$ cat src/rtl/cr_command_ctrl_if.sv
// Bus/channel-side signals of the 68681 DUART command-register controller.
// The master modport is the CPU-decode/channel side; the slave modport is the controller.
interface cr_command_ctrl_if;
  logic       cs;
  logic       rw;
  logic [7:0] data;
  logic       tx_empty;
  logic       baud_tick;
  logic       mr_ptr_rst;
  logic       rx_rst;
  logic       tx_rst;
  logic       err_rst;
  logic       brk_int_rst;
  logic       rx_en;
  logic       tx_en;
  logic       tx_break;

  modport master (
    output cs, rw, data, tx_empty, baud_tick,
    input  mr_ptr_rst, rx_rst, tx_rst, err_rst, brk_int_rst, rx_en, tx_en, tx_break
  );

  modport slave (
    input  cs, rw, data, tx_empty, baud_tick,
    output mr_ptr_rst, rx_rst, tx_rst, err_rst, brk_int_rst, rx_en, tx_en, tx_break
  );
endinterface

$ cat src/rtl/cr_command_ctrl.sv
// Per-channel command-register controller for the 68681 DUART: decodes CR writes into
// reset pulses, Rx/Tx enable levels (with deferred Tx disable) and a minimum-length break FSM.
module cr_command_ctrl #(
  parameter int BREAK_MIN_TICKS = 16,
  parameter int CNT_W           = 8
) (
  input logic               clk,
  input logic               MrReset,
  cr_command_ctrl_if.slave  bus
);

  typedef enum logic [1:0] {IDLE, WAIT_EMPTY, ACTIVE, STOPPING} brkState_e;

  localparam logic [CNT_W-1:0] BRK_MIN = CNT_W'(BREAK_MIN_TICKS);

  brkState_e        state_q, state_d;
  logic [CNT_W-1:0] cnt_q, cnt_d;
  logic             wrPrev_q;
  logic             rxEn_q, rxEn_d;
  logic             txEn_q, txEn_d;
  logic             txDisPend_q, txDisPend_d;
  logic             txBreak_q, txBreak_d;
  logic             mrPtrRst_q, mrPtrRst_d;
  logic             rxRst_q, rxRst_d;
  logic             txRst_q, txRst_d;
  logic             errRst_q, errRst_d;
  logic             brkIntRst_q, brkIntRst_d;

  logic       wr;
  logic       capture;
  logic [2:0] miscCmd;
  logic [1:0] txCmd;
  logic [1:0] rxCmd;

  assign wr      = bus.cs & ~bus.rw;
  assign capture = wr & ~wrPrev_q;
  assign miscCmd = bus.data[6:4];
  assign txCmd   = bus.data[3:2];
  assign rxCmd   = bus.data[1:0];

  // Free-running break timing first, then the captured command (misc field before Tx/Rx fields).
  always_comb begin
    state_d     = state_q;
    cnt_d       = cnt_q;
    rxEn_d      = rxEn_q;
    txEn_d      = txEn_q;
    txDisPend_d = txDisPend_q;
    mrPtrRst_d  = 1'b0;
    rxRst_d     = 1'b0;
    txRst_d     = 1'b0;
    errRst_d    = 1'b0;
    brkIntRst_d = 1'b0;

    if ((state_q == ACTIVE || state_q == STOPPING) && bus.baud_tick && cnt_q < BRK_MIN)
      cnt_d = cnt_q + 1'b1;

    case (state_q)
      WAIT_EMPTY: if (bus.tx_empty) begin
        state_d = ACTIVE;
        cnt_d   = '0;
      end
      STOPPING: if (cnt_d >= BRK_MIN) state_d = IDLE;
      default: ;
    endcase

    if (capture) begin
      case (miscCmd)
        3'b001: mrPtrRst_d = 1'b1;
        3'b010: begin
          rxRst_d = 1'b1;
          rxEn_d  = 1'b0;
        end
        3'b011: begin
          txRst_d     = 1'b1;
          txEn_d      = 1'b0;
          txDisPend_d = 1'b0;
          state_d     = IDLE;
          cnt_d       = '0;
        end
        3'b100: errRst_d    = 1'b1;
        3'b101: brkIntRst_d = 1'b1;
        3'b111: begin
          if (state_q == WAIT_EMPTY)
            state_d = IDLE;
          else if (state_q == ACTIVE)
            state_d = (cnt_d >= BRK_MIN) ? IDLE : STOPPING;
        end
        default: ;
      endcase

      case (txCmd)
        2'b01: begin
          txEn_d      = 1'b1;
          txDisPend_d = 1'b0;
        end
        2'b10: begin
          if (bus.tx_empty && state_d == IDLE) txEn_d = 1'b0;
          else txDisPend_d = 1'b1;
        end
        default: ;
      endcase

      case (rxCmd)
        2'b01:   rxEn_d = 1'b1;
        2'b10:   rxEn_d = 1'b0;
        default: ;
      endcase

      // Start break looks at tx_en after this write's Tx field has been applied.
      if (miscCmd == 3'b110 && state_q == IDLE && txEn_d)
        state_d = WAIT_EMPTY;
    end

    if (txDisPend_d && bus.tx_empty && state_d == IDLE) begin
      txEn_d      = 1'b0;
      txDisPend_d = 1'b0;
    end

    txBreak_d = (state_d == ACTIVE) || (state_d == STOPPING);
  end

  always_ff @(posedge clk) begin
    if (MrReset) begin
      state_q     <= IDLE;
      cnt_q       <= '0;
      wrPrev_q    <= 1'b0;
      rxEn_q      <= 1'b0;
      txEn_q      <= 1'b0;
      txDisPend_q <= 1'b0;
      txBreak_q   <= 1'b0;
      mrPtrRst_q  <= 1'b0;
      rxRst_q     <= 1'b0;
      txRst_q     <= 1'b0;
      errRst_q    <= 1'b0;
      brkIntRst_q <= 1'b0;
    end else begin
      state_q     <= state_d;
      cnt_q       <= cnt_d;
      wrPrev_q    <= wr;
      rxEn_q      <= rxEn_d;
      txEn_q      <= txEn_d;
      txDisPend_q <= txDisPend_d;
      txBreak_q   <= txBreak_d;
      mrPtrRst_q  <= mrPtrRst_d;
      rxRst_q     <= rxRst_d;
      txRst_q     <= txRst_d;
      errRst_q    <= errRst_d;
      brkIntRst_q <= brkIntRst_d;
    end
  end

  assign bus.mr_ptr_rst  = mrPtrRst_q;
  assign bus.rx_rst      = rxRst_q;
  assign bus.tx_rst      = txRst_q;
  assign bus.err_rst     = errRst_q;
  assign bus.brk_int_rst = brkIntRst_q;
  assign bus.rx_en       = rxEn_q;
  assign bus.tx_en       = txEn_q;
  assign bus.tx_break    = txBreak_q;

endmodule

$ cat src/flat_wrapper.sv
// flat-port wrapper written by rule: the top's interface ports become plain ports
module cr_command_ctrl_flat 
#(
  parameter int BREAK_MIN_TICKS = 16,
  parameter int CNT_W           = 8
)
  (clk, MrReset, bus_cs, bus_rw, bus_data, bus_tx_empty, bus_baud_tick, bus_mr_ptr_rst, bus_rx_rst, bus_tx_rst, bus_err_rst, bus_brk_int_rst, bus_rx_en, bus_tx_en, bus_tx_break);
  cr_command_ctrl_if bus_i ();
  input logic clk;
  input logic MrReset;
  input wire logic [$bits(bus_i.cs)-1:0] bus_cs;
  input wire logic [$bits(bus_i.rw)-1:0] bus_rw;
  input wire logic [$bits(bus_i.data)-1:0] bus_data;
  input wire logic [$bits(bus_i.tx_empty)-1:0] bus_tx_empty;
  input wire logic [$bits(bus_i.baud_tick)-1:0] bus_baud_tick;
  output wire logic [$bits(bus_i.mr_ptr_rst)-1:0] bus_mr_ptr_rst;
  output wire logic [$bits(bus_i.rx_rst)-1:0] bus_rx_rst;
  output wire logic [$bits(bus_i.tx_rst)-1:0] bus_tx_rst;
  output wire logic [$bits(bus_i.err_rst)-1:0] bus_err_rst;
  output wire logic [$bits(bus_i.brk_int_rst)-1:0] bus_brk_int_rst;
  output wire logic [$bits(bus_i.rx_en)-1:0] bus_rx_en;
  output wire logic [$bits(bus_i.tx_en)-1:0] bus_tx_en;
  output wire logic [$bits(bus_i.tx_break)-1:0] bus_tx_break;
  assign bus_i.cs = bus_cs;
  assign bus_i.rw = bus_rw;
  assign bus_i.data = bus_data;
  assign bus_i.tx_empty = bus_tx_empty;
  assign bus_i.baud_tick = bus_baud_tick;
  assign bus_mr_ptr_rst = bus_i.mr_ptr_rst;
  assign bus_rx_rst = bus_i.rx_rst;
  assign bus_tx_rst = bus_i.tx_rst;
  assign bus_err_rst = bus_i.err_rst;
  assign bus_brk_int_rst = bus_i.brk_int_rst;
  assign bus_rx_en = bus_i.rx_en;
  assign bus_tx_en = bus_i.tx_en;
  assign bus_tx_break = bus_i.tx_break;
  cr_command_ctrl #(.BREAK_MIN_TICKS(BREAK_MIN_TICKS), .CNT_W(CNT_W)) u_core (.clk(clk), .MrReset(MrReset), .bus(bus_i));
endmodule
$ cat config.mk
export PLATFORM = ihp-sg13g2
export DESIGN_NAME = cr_command_ctrl_flat
export DESIGN_NICKNAME = d
export VERILOG_FILES = /design/src/rtl/cr_command_ctrl_if.sv /design/src/rtl/cr_command_ctrl.sv /design/src/flat_wrapper.sv
export SDC_FILE = /design/constraint.sdc
export NUM_CORES = 1
export LEC_CHECK = 0
export BUFFER_PORTS_ARGS = -buffer_cell sg13g2_buf_2
export CORE_MARGIN = 20
export CORE_UTILIZATION = 25
export DETAILED_ROUTE_END_ITERATION = 16
export PLACE_DENSITY = 0.53
export SYNTH_ARGS = -nofsm -noshare
export SYNTH_HDL_FRONTEND = slang
export SYNTH_SLANG_ARGS = --single-unit
$ cat constraint.sdc
create_clock -name clk -period 1.46 [get_ports clk]
set_input_delay 0.219 -clock clk [delete_from_list [all_inputs] [get_ports clk]]
set_output_delay 0.219 -clock clk [all_outputs]
set_load 0.01 [all_outputs]
$ cat ihp-sg13g2_excerpts/config.mk
# Some lines of ihp-sg13g2/config.mk
# A value set with ?= is a default, which the design's own settings replace.
export DONT_USE_CELLS += \
sg13g2_lgcp_1 \
sg13g2_sighold \
sg13g2_slgcp_1 \
sg13g2_dfrbp_2
export MIN_ROUTING_LAYER    ?= Metal2
export MAX_ROUTING_LAYER    ?= Metal5
$ cat ihp-sg13g2_excerpts/tech.lef
# Some lines of ihp-sg13g2/lef/sg13g2_tech.lef
LAYER Metal1
  TYPE ROUTING ;
  DIRECTION HORIZONTAL ;
  PITCH 0.42 ;
  WIDTH 0.16 ;
END Metal1
LAYER Metal2
  TYPE ROUTING ;
  DIRECTION VERTICAL ;
  PITCH 0.48 ;
  WIDTH 0.20 ;
END Metal2
LAYER Metal3
  TYPE ROUTING ;
  DIRECTION HORIZONTAL ;
  PITCH 0.42 ;
  WIDTH 0.20 ;
END Metal3
LAYER Metal4
  TYPE ROUTING ;
  DIRECTION VERTICAL ;
  PITCH 0.48 ;
  WIDTH 0.20 ;
END Metal4
LAYER Metal5
  TYPE ROUTING ;
  DIRECTION HORIZONTAL ;
  PITCH 0.42 ;
  WIDTH 0.20 ;
END Metal5
# Some lines of ihp-sg13g2/lef/sg13g2_stdcell.lef
SITE CoreSite
  CLASS CORE ;
  SIZE 0.48 BY 3.78 ;
END CoreSite
$ cat ihp-sg13g2_excerpts/setRC.tcl
# Some lines of ihp-sg13g2/setRC.tcl
# kohm/um and pF/um, for estimates until the routed wires are extracted.
set_layer_rc -layer Metal2 -resistance 2.53519E-03 -capacitance 1.69121E-04
set_layer_rc -layer Metal3 -resistance 1.54329E-03 -capacitance 1.82832E-04
set_layer_rc -layer Metal4 -resistance 6.31424E-04 -capacitance 1.66454E-04
set_layer_rc -layer Metal5 -resistance 6.84051E-04 -capacitance 8.57431E-05
set_wire_rc -signal -resistance 2.07259E-03 -capacitance 1.73072E-04
set_wire_rc -clock -resistance 2.48603E-03 -capacitance 1.44812E-04
$ cat ihp-sg13g2_excerpts/cells.lib
/* Excerpt of the cell library that the flow read, with its values unchanged. It holds, for a
   selection of cell families, the type with the most total area after synthesis (run 1). Some cells
   of the worst setup path after layout (run 1) are included. Some of that path's arcs have their
   delay table, with only the index points near the path's slews and loads. Everything else is left
   out. */
/* ihp-sg13g2/lib/sg13g2_stdcell_typ_1p20V_25C.lib */
library (sg13g2_stdcell_typ_1p20V_25C) {
  delay_model : table_lookup;
  capacitive_load_unit (1,pf);
  leakage_power_unit : "1pW";
  time_unit : "1ns";
  voltage_unit : "1V";
  nom_temperature : 25;
  nom_voltage : 1.2;
  operating_conditions (sg13g2_stdcell_typ_1p20V_25C) {
    process : 1;
    temperature : 25;
    voltage : 1.2;
  }
  lu_table_template (TIMING_DELAY_7x7ds1) {
    variable_1 : input_net_transition;
    variable_2 : total_output_net_capacitance;
  }
  cell (sg13g2_dfrbpq_1) {
    area : 48.9888;
    cell_leakage_power : 510.516;
    pin (Q) {
      direction : "output";
      function : "IQ";
      max_capacitance : 0.3;
      timing () {
        related_pin : "CLK";
        timing_sense : non_unate;
        timing_type : rising_edge;
        cell_rise (TIMING_DELAY_7x7ds1) {
          index_1 ("0.0186, 0.0966");
          index_2 ("0.001, 0.0234");
          values ( \
            "0.156312, 0.221556", \
            "0.193883, 0.259702" \
          );
        }
      }
    }
    pin (CLK) {
      direction : "input";
      capacitance : 0.00276968;
      rise_capacitance : 0.00296935;
      fall_capacitance : 0.00253673;
    }
    pin (D) {
      direction : "input";
      capacitance : 0.00141962;
      rise_capacitance : 0.00140953;
      fall_capacitance : 0.00142972;
    }
    pin (RESET_B) {
      direction : "input";
      capacitance : 0.00508666;
      rise_capacitance : 0.00509659;
      fall_capacitance : 0.00507838;
    }
    ff (IQ,IQN) {
      clear : "RESET_B'";
      clocked_on : "CLK";
      next_state : "D";
    }
  }
  cell (sg13g2_nand2_1) {
    area : 7.2576;
    pin (Y) {
      direction : "output";
      function : "!(A*B)";
      max_capacitance : 0.3;
      timing () {
        related_pin : "A";
        timing_sense : negative_unate;
        timing_type : combinational;
        cell_fall (TIMING_DELAY_7x7ds1) {
          index_1 ("0.0186, 0.0966");
          index_2 ("0.001, 0.0234");
          values ( \
            "0.0301493, 0.124142", \
            "0.0529312, 0.165599" \
          );
        }
      }
    }
    pin (A) {
      direction : "input";
      capacitance : 0.00288593;
      rise_capacitance : 0.00292764;
      fall_capacitance : 0.00284422;
    }
    pin (B) {
      direction : "input";
      capacitance : 0.00297812;
      rise_capacitance : 0.00309603;
      fall_capacitance : 0.0028602;
    }
  }
  cell (sg13g2_nor2_1) {
    area : 7.2576;
    cell_leakage_power : 82.9235;
    pin (Y) {
      direction : "output";
      function : "!(A+B)";
      max_capacitance : 0.3;
    }
    pin (A) {
      direction : "input";
      capacitance : 0.00304068;
      rise_capacitance : 0.00301218;
      fall_capacitance : 0.00306918;
    }
    pin (B) {
      direction : "input";
      capacitance : 0.00291906;
      rise_capacitance : 0.00299277;
      fall_capacitance : 0.00284534;
    }
  }
  cell (sg13g2_nor3_2) {
    area : 16.3296;
    pin (Y) {
      direction : "output";
      function : "!(A+B+C)";
      max_capacitance : 0.6;
      timing () {
        related_pin : "B";
        timing_sense : negative_unate;
        timing_type : combinational;
        cell_rise (TIMING_DELAY_7x7ds1) {
          index_1 ("0.0186, 0.0966, 0.174");
          index_2 ("0.001, 0.0468, 0.078");
          values ( \
            "0.0646975, 0.269395, 0.406645", \
            "0.0892436, 0.298488, 0.43628", \
            "0.103805, 0.324675, 0.46273" \
          );
        }
      }
    }
    pin (A) {
      direction : "input";
      capacitance : 0.00575969;
      rise_capacitance : 0.00569391;
      fall_capacitance : 0.00582547;
    }
    pin (B) {
      direction : "input";
      capacitance : 0.0057518;
      rise_capacitance : 0.00575015;
      fall_capacitance : 0.00575344;
    }
    pin (C) {
      direction : "input";
      capacitance : 0.00557185;
      rise_capacitance : 0.00574315;
      fall_capacitance : 0.00540054;
    }
  }
  cell (sg13g2_o21ai_1) {
    area : 9.072;
    cell_leakage_power : 126.64;
    pin (Y) {
      direction : "output";
      function : "!((A1+A2)*B1)";
      max_capacitance : 0.3;
      timing () {
        related_pin : "A2";
        timing_sense : negative_unate;
        timing_type : combinational;
        cell_fall (TIMING_DELAY_7x7ds1) {
          index_1 ("0.0966, 0.174, 0.3294");
          index_2 ("0.001, 0.0234");
          values ( \
            "0.0625656, 0.168741", \
            "0.0752713, 0.197652", \
            "0.0903018, 0.244209" \
          );
        }
      }
    }
    pin (A1) {
      direction : "input";
      capacitance : 0.00337155;
      rise_capacitance : 0.00346418;
      fall_capacitance : 0.00327892;
    }
    pin (A2) {
      direction : "input";
      capacitance : 0.0033406;
      rise_capacitance : 0.00352754;
      fall_capacitance : 0.00315366;
    }
    pin (B1) {
      direction : "input";
      capacitance : 0.00320963;
      rise_capacitance : 0.00329962;
      fall_capacitance : 0.00311964;
    }
  }
}
## The excerpt's cells in the synthesized netlist (run 1)

Cells by type:

| cell type | count | total area (µm²) |
|---|---|---|
| dfrbpq_1 | 19 | 930.8 |
| nor2_1 | 17 | 123.4 |
| o21ai_1 | 10 | 90.7 |
| nand2_1 | 12 | 87.1 |
| nor3_2 | 1 | 16.3 |
| types not in the excerpt (21) | 55 | 540.5 |
| all cells | 114 | 1788.8 |

## Slew, load and delay along the final worst setup path (run 1)

Loads are pin plus wire capacitance. Wire resistance can move a delay away from a plain table lookup.

- Path type: flip-flop to flip-flop
- Clock arrival at the launching flip-flop: 0.1858 ns

Arcs:

| cell type | timing arc | edges | wire delay to the input (ns) | input slew (ns) | load capacitance (pF) | cell delay (ns) |
|---|---|---|---|---|---|---|
| dfrbpq_1 | CLK->Q | rise->rise | 0.0000 | 0.0390 | 0.0191 | 0.2188 |
| nand2_1 | A->Y | rise->fall | 0.0003 | 0.0850 | 0.0108 | 0.0973 |
| nor3_2 | B->Y | fall->rise | 0.0001 | 0.0800 | 0.0109 | 0.1290 |
| o21ai_1 | A2->Y | rise->fall | 0.0000 | 0.1074 | 0.0126 | 0.1202 |
| a221oi_1 | B1->Y | fall->rise | 0.0002 | 0.0926 | 0.0100 | 0.2022 |
| nand3b_1 | B->Y | rise->fall | 0.0001 | 0.1864 | 0.0095 | 0.1614 |
| a22oi_1 | B1->Y | fall->rise | 0.0001 | 0.1175 | 0.0128 | 0.1675 |
| a21oi_1 | A1->Y | rise->fall | 0.0001 | 0.1489 | 0.0026 | 0.0898 |

- Arrival time: 1.3730 ns
- Required time: 1.5274 ns
- Slack: 0.1544 ns

==> results.json, run 1 <==
{
  "cts_tree": "done",
  "final_area_mm2": 0.00219,
  "hold_path_depth": 2,
  "power_mw": 1.01,
  "postPlaceCellArea_mm2": 0.00212,
  "diodes": 0,
  "grt_max_degree": 9,
  "grt_overflow": 0,
  "vias": 854,
  "syn_area_mm2": 0.00179,
  "hpwl_um": 2560,
  "layout.cells.non_filler": 160,
  "rr_endpoint": "u_core.bus.tx_en",
  "finish.net_count": 175,
  "drc_errors": 0,
  "tightest_slew_ps": 191,
  "reg2reg_from": "u_core.cnt_q[0]",
  "coreArea_mm2": 0.00667,
  "rsz0062_at_grt": "no",
  "arrival_ps": 1370,
  "yosysTopAreaCellShare_pct": 52.0,
  "die_x_um": 125,
  "drt_pass1_iterations": 4,
  "antenna_found_initial": 0,
  "cp.required_ps": 1530,
  "syn_avg_cell_area_um2": 15.7,
  "ant_nets": 0,
  "status": "completed",
  "placed_cells": 154,
  "reg2reg_slack_ps": 150,
  "layout_min_cycle_time_ps": 1310,
  "clock_path_buffers": 2,
  "hold_start": "bus_data[6]",
  "wl_um": 3150,
  "ys_types": 26,
  "syn_inst": 114,
  "ys_warn_count": 1,
  "power_density_mw_per_mm2": 460,
  "syn_to_final_growth_pct": 22.6,
  "hold_end": "u_core.bus.mr_ptr_rst",
  "die_h_um": 125,
  "hold_slack_ps": 187,
  "cap_violations": 0,
  "p_leak_nw": 281,
  "drive_above_1_share_pct": 18.1,
  "htree_levels": 2,
  "hold_path_class": "in2reg",
  "clk_latency_ps": 190,
  "grt_usage_pct": 2.99,
  "numCtsBuffers": 5,
  "cts_resized": 0,
  "cts.sink_count": 19,
  "avgRoutedWirePerCell_um": 19.7,
  "synthTopCellsByArea": "dfrbpq_1 (52%), nor2_1 (6.9%), o21ai_1 (5.1%), nand2_1 (4.9%), a21oi_1 (3.5%)",
  "pin_count": 22,
  "vdd_drop_max_mv": 1.25,
  "cp-end-kind": "flop",
  "hold_viol_final": 0,
  "viasPerCell": 5.34,
  "grt_pass1_vias": 911,
  "finalSetupTns_ps": 0,
  "port-buffer-count": 20,
  "dieArea_mm2": 0.0155,
  "fp-row-count": 21,
  "setup_viol": 0,
  "post-cts-setup-buffers": 0,
  "drt_iter0_drc": 75,
  "fin_skew_ps": 5.73,
  "yosysTopAreaCell": "dfrbpq_1",
  "drv_fanout": 0,
  "dp_slack_ps": 121,
  "start_util_pct": 26.8,
  "clk_pin_slew_ps": 40,
  "reg2reg_depth": 7,
  "max_slew_margin_pct": 92.4,
  "slew_violations": 0,
  "start_kind": "flop",
  "crit_fanout": 4,
  "grt_pass1_wl_um": 5080,
  "setup_ws_ps": 154,
  "tap-cell-count": 0,
  "period_share_pct": 89.4,
  "ys_ff_latch": 19,
  "cts-root-buf": "buf_4",
  "gp_congestion": 0.469,
  "synth_seq_area_share_pct": 52.0,
  "finish.utilization_pct": 32.9,
  "synthFlopType": "dfrbpq_1",
  "worst-setup-path-type": "reg2reg",
  "hold_buffers": 0,
  "clock.fmax_ghz": 0.766
}
-- logic make-up after synthesis --
kind of cell           share of synthesized area [%]
AO/OA/AOI/OAI                                   12.6
XOR/XNOR                                        3.25
buffers and inverters                           2.43
flip-flops                                      52.0
other                                          0.406
AND/OR/NAND/NOR                                 29.3
-- cells in the mapped netlist (2+ instances only) --
cell      instances
nand3b_1          2
nor4_1            3
and2_1            6
xor2_1            2
nand2b_1          2
inv_1             8
nor3_1            3
nand3_1           3
o21ai_1          10
nor2_2            2
xnor2_1           2
a21oi_1           7
nor2b_1           3
dfrbpq_1         19
a22oi_1           4
nor2_1           17
nand2_1          12
-- flip-flops by register name (all words and copies together), names as in the netlist --
signal,flops
u_core.state_q,1
u_core.bus.tx_en,1
u_core.bus.tx_break,1
u_core.bus.rx_rst,1
u_core.bus.rx_en,1
u_core.cnt_q,8
u_core.wrPrev_q,1
u_core.bus.tx_rst,1
u_core.bus.mr_ptr_rst,1
u_core.txDisPend_q,1
u_core.bus.brk_int_rst,1
u_core.bus.err_rst,1
-- layout by cell type (no fill, tap or decap), drive strengths merged --
| cell type | instances |
|---|---|
| buf | 27 |
| dfrbpq | 19 |
| tiehi | 19 |
| nor2 | 19 |
| nand2 | 12 |
| o21ai | 10 |
| inv | 9 |
| a21oi | 7 |
| and2 | 6 |
| a22oi | 4 |
| nor3 | 4 |
| nor4 | 3 |
| nand3 | 3 |
| nor2b | 3 |
| nand2b | 3 |
| nand3b | 2 |
| xnor2 | 2 |
| xor2 | 2 |
| or4 | 1 |
| a221oi | 1 |
| nand4 | 1 |
| or2 | 1 |
| a21o | 1 |
| and4 | 1 |
-- layer usage --
layer   share of wire (%)  vias to the layer above  routed length [um]  global-route usage [%]
Metal2                 57                      361                1810                    8.01
Metal3                 40                       13                1260                    4.42
Metal4                2.5                        0                  78                       0
Metal5                  0                        -                   0                       0
Metal1                  -                      480                   -                       -
-- report_power, final --
part           internal (mW)  switching [mW]
sequential             0.709         0.00229
clock                  0.128           0.114
combinational         0.0209          0.0359
total                  0.858           0.152
-- worst max path at each step --
stage                             to  cells past startpoint  slack, ps           startpoint
detailed placement  u_core.bus.tx_en                      8        120        bus_baud_tick
global placement    u_core.bus.tx_en                      8        160        bus_baud_tick
floorplan           u_core.bus.tx_en                      7        300  u_core.bus.tx_break
finish              u_core.bus.tx_en                      7        150      u_core.cnt_q[0]
global route        u_core.bus.tx_en                      7         20      u_core.cnt_q[0]
CTS                 u_core.bus.tx_en                      7        150      u_core.cnt_q[0]
-- worst max-delay path: stages (launching register included) --
cell      delay (ps)
dfrbpq_1         220
nand2_1          100
nor3_2           130
o21ai_1          120
a221oi_1         200
nand3b_1         160
a22oi_1          170
a21oi_1           90
-- layout make-up --
class	instances	area, um2
fill	467	4470
sequential	19	931
multi-input combinational	86	807
timing repair buffer	22	196
tie	19	138
clock buffer	5	72.6
inverter	8	43.5
clock inverter	1	5.44
Note: power is estimated with default switching activity, not from simulation.
==> inputs of run 2 (changes only) <==
--- a/config.mk
+++ b/config.mk
@@ -9,7 +9,8 @@
 export CORE_MARGIN = 20
 export CORE_UTILIZATION = 25
 export DETAILED_ROUTE_END_ITERATION = 16
-export PLACE_DENSITY = 0.53
+export GPL_TIMING_DRIVEN = 0
+export MAX_ROUTING_LAYER = Metal4
 export SYNTH_ARGS = -nofsm -noshare
 export SYNTH_HDL_FRONTEND = slang
 export SYNTH_SLANG_ARGS = --single-unit
==> run 2 against run 1 <==
Compared with the run above: sequential cell count is the same; first-iteration DRC count grew 4.0%; clock-buffer cell count is the same; critical path depth is the same; power shrank 0.19%; die area is the same; clock power is essentially flat.
==> results.json, run 2 (synthesis results as in run 1) <==
{
  "status": "completed",
  "slew_violations": 0,
  "viasPerCell": 5.04,
  "port-buffer-count": 20,
  "avgRoutedWirePerCell_um": 18.9,
  "coreArea_mm2": 0.00667,
  "drv_fanout": 0,
  "crit_fanout": 8,
  "grt_pass1_vias": 852,
  "final_cell_mix": "buf_2 (20), dfrbpq_1 (19), tiehi (19)",
  "cts-root-buf": "buf_4",
  "grt_pass1_wl_um": 4850,
  "crit_path_max_incr_delay_ps": 270,
  "vdd_drop_max_mv": 1.52,
  "gp_congestion": 0.596,
  "cap_violations": 0,
  "start_util_pct": 26.8,
  "cp.buffers_inverters": 0,
  "clk_pin_slew_ps": 40,
  "final.fill_count": 454,
  "drt_iter0_drc": 78,
  "p_leak_nw": 285,
  "grt_overflow": 0,
  "htree_levels": 2,
  "fp-row-count": 21,
  "worst-setup-path-type": "reg2reg",
  "hpwl_um": 2350,
  "cts.sink_count": 19,
  "hold_buffers": 0,
  "cts_tree": "done",
  "tap-cell-count": 0,
  "drt_pass1_iterations": 4,
  "syn_to_final_growth_pct": 21.8,
  "power_density_mw_per_mm2": 463,
  "numCtsBuffers": 5,
  "die_x_um": 125,
  "multi_input_area_um2": 807,
  "clock_path_buffers": 2,
  "finalSetupTns_ps": 0,
  "die_h_um": 125,
  "grt_usage_pct": 4.00,
  "final_common_cell": "buf_2",
  "hold_path_class": "in2reg",
  "clk_latency_ps": 190,
  "start_kind": "flop",
  "finish.net_count": 173,
  "ant_nets": 0,
  "grt_max_degree": 9,
  "cp-end-kind": "flop",
  "drc_errors": 0,
  "hold_viol_final": 0,
  "wl_metal2_um": 1510,
  "crit_slowest_cell": "dfrbpq_1",
  "post-cts-setup-buffers": 0,
  "cp.required_ps": 1530,
  "clock.fmax_ghz": 0.766,
  "drive_above_1_share_pct": 18.4,
  "diodes": 0,
  "layout_min_cycle_time_ps": 1300,
  "setup_viol": 0,
  "largest_register_ffs": 8,
  "route.metal4.wl_um": 43,
  "fin_skew_ps": 4.56,
  "critPathTopFamily": "compound AO/OA/AOI/OAI gates",
  "cts_resized": 0,
  "largest_register": "u_core.cnt_q",
  "setup_ws_ps": 155,
  "regArea_um2": 931,
  "wl_metal3_um": 1440,
  "tightest_slew_ps": 200,
  "rsz0062_at_grt": "no",
  "period_share_pct": 89.4,
  "vias": 797,
  "power_mw": 1.01,
  "dieArea_mm2": 0.0155,
  "pin_count": 22,
  "wl_um": 2990,
  "max_slew_margin_pct": 92.0,
  "arrival_ps": 1370,
  "dp_slack_ps": 148,
  "path_cells": "nand2b_2 > nor3_2 > o21ai_1 > a221oi_1 > nand3b_1 > a22oi_1 > a21oi_1",
  "antenna_found_initial": 0
}
==> run 2: cell count changes in the layout (fill, tap and decap cells not counted), sizes merged <==
| cell | delta |
|---|---|
| buf | -2 |
==> run 2: layout make-up <==
cell class / instances / area share (%)
flip-flops and latches: 19 / 42.7
clock inverters: 1 / 0.250
clock buffers: 5 / 3.33
tie cells: 19 / 6.33
inverters: 8 / 2.00
repair buffers: 20 / 8.33
multi-input cells: 86 / 37.1
==> run 2: path summary, 6_finish.rpt <==
path                           endpoint           startpoint  depth (start not counted)  slack (ps)
setup / recovery       u_core.bus.tx_en  u_core.bus.tx_break                          7         160
hold / removal    u_core.bus.mr_ptr_rst          bus_data[6]                          2         180
setup reg to reg       u_core.bus.tx_en  u_core.bus.tx_break                          7         160
hold reg to reg         u_core.cnt_q[5]      u_core.cnt_q[5]                          1         270
==> run 2: stage by stage <==
step	instance area, um2	utilization, %	std cells	hold slack (ps)
2_1_floorplan	1920	-	132	252
3_3_place_gp	2100	31.5	152	262
3_5_place_dp	2100	31.5	152	262
4_1_cts	2180	32.7	158	170
5_1_grt	2180	32.7	158	170
6_report	2180	32.7	158	177
==> run 2: per-layer routing <==
| layer | part of all wire [%] | GRT usage (%) | vias to the layer above |
|---|---|---|---|
| Metal5 | 0 | - | - |
| Metal4 | 1.4 | 0 | 0 |
| Metal3 | 48 | 5.24 | 6 |
| Metal2 | 51 | 6.38 | 319 |
| Metal1 | - | - | 472 |
==> run 2: power breakdown <==
part | switching, mW | internal (mW)
registers | 0.00250 | 0.709
clock network | 0.113 | 0.128
logic | 0.0343 | 0.0208
total | 0.150 | 0.858
==> inputs of run 3 (changes only) <==
--- a/config.mk
+++ b/config.mk
@@ -11,6 +11,8 @@
 export DETAILED_ROUTE_END_ITERATION = 16
 export GPL_TIMING_DRIVEN = 0
 export MAX_ROUTING_LAYER = Metal4
+export PLACE_DENSITY = 0.46
+export REMOVE_ABC_BUFFERS = 1
 export SYNTH_ARGS = -nofsm -noshare
 export SYNTH_HDL_FRONTEND = slang
 export SYNTH_SLANG_ARGS = --single-unit
==> run 3 against run 2 <==
Compared with the run above: die area did not move; highest routed layer unchanged; register-to-register slack hardly changed; combinational power grew 3%.
==> results.json, run 3 (synthesis results as in run 1) <==
{
  "largest_register": "u_core.cnt_q",
  "pin_count": 22,
  "clk_latency_ps": 190,
  "dp_slack_ps": 114,
  "gp_congestion": 0.597,
  "wl_um": 3290,
  "ant_nets": 0,
  "viasPerCell": 5.33,
  "arrival_ps": 1370,
  "final_cell_mix": "buf_2 (20), tiehi (19), dfrbpq_1 (18)",
  "die_x_um": 125,
  "start_kind": "flop",
  "final_area_mm2": 0.00220,
  "crit_fanout": 4,
  "postPlaceCellArea_mm2": 0.00210,
  "grt_overflow": 0,
  "power_density_mw_per_mm2": 461,
  "drv_fanout": 0,
  "coreArea_mm2": 0.00667,
  "setup_viol": 0,
  "final_common_cell": "buf_2",
  "vias": 858,
  "period_share_pct": 88.4,
  "finalSetupTns_ps": 0,
  "hold_path_class": "in2reg",
  "clk_pin_slew_ps": 40,
  "rsz0062_at_grt": "no",
  "start_util_pct": 26.8,
  "grt_max_degree": 9,
  "grt_pass1_vias": 916,
  "tap-cell-count": 0,
  "avgRoutedWirePerCell_um": 20.4,
  "fp-row-count": 21,
  "syn_to_final_growth_pct": 23.1,
  "worst-setup-path-type": "reg2reg",
  "max_slew_margin_pct": 92.3,
  "drt_pass1_iterations": 4,
  "clock_path_buffers": 2,
  "power_mw": 1.02,
  "cap_violations": 0,
  "diodes": 0,
  "final.fill_count": 463,
  "dieArea_mm2": 0.0155,
  "grt_usage_pct": 4.56,
  "numCtsBuffers": 5,
  "port-buffer-count": 20,
  "tightest_slew_ps": 193,
  "cts-root-buf": "buf_4",
  "hold_viol_final": 0,
  "cts.sink_count": 19,
  "fin_skew_ps": 6.49,
  "p_leak_nw": 282,
  "setup_ws_ps": 170,
  "slew_violations": 0,
  "die_h_um": 125,
  "cp-end-kind": "flop",
  "finish.net_count": 176,
  "htree_levels": 2,
  "drt_iter0_drc": 64,
  "cp.required_ps": 1540,
  "drive_above_1_share_pct": 18.6,
  "finish.utilization_pct": 33.0,
  "status": "completed",
  "cts_tree": "done",
  "hpwl_um": 2600,
  "drc_errors": 0,
  "largest_register_ffs": 8,
  "layout_min_cycle_time_ps": 1290,
  "vdd_drop_max_mv": 2.27,
  "antenna_found_initial": 0,
  "grt_pass1_wl_um": 5530,
  "clock.fmax_ghz": 0.775
}
[run 3: final timing paths]
path                         from                     to  slack, ps  cells after the start
setup / recovery  u_core.cnt_q[0]      u_core.state_q[0]        170                      8
setup reg to reg  u_core.cnt_q[0]      u_core.state_q[0]        170                      8
hold / removal        bus_data[6]  u_core.bus.mr_ptr_rst        190                      2
hold reg to reg   u_core.cnt_q[7]        u_core.cnt_q[7]        270                      1
[run 3: power by group]
part	switching, mW	internal (mW)
registers	0.00237	0.709
logic	0.0356	0.0212
clock network	0.120	0.128
[run 3: metrics by stage]
stage / cells / hold WS (ps)
floorplan: 132 / 252
global placement: 152 / 265
detailed placement: 152 / 264
CTS: 158 / 183
global route: 161 / 183
finish: 161 / 187
[run 3: per-layer routing]
metal,GRT usage (%),routed length [um]
Metal5,-,0
Metal4,0,57
Metal3,5.10,1450
Metal2,8.40,1780
[run 3: area by class of cell]
class	instances	area (um2)	share of cell area, %
flip-flops and latches	19	933	42.3
clock inverters	1	5.44	0.247
multi-input cells	86	807	36.7
repair buffers	23	203	9.23
tie cells	19	138	6.26
clock buffers	5	72.6	3.29
inverters	8	43.5	1.98
[run 3: worst max-delay path, cell delays in order (launching register included)]
cell	delay, ps
dfrbpq_1	210
nand2_1	90
nor3_2	130
o21ai_1	110
a221oi_1	200
nand3b_1	160
a22oi_1	150
buf_1	100
inv_1	30
[run 3: what timing repair did]
item | in CTS | in global routing
endpoints found under the setup margin | 0 | 3
setup buffers | 0 | 3
hold buffers | 0 | 0
gates resized for setup | 0 | 1
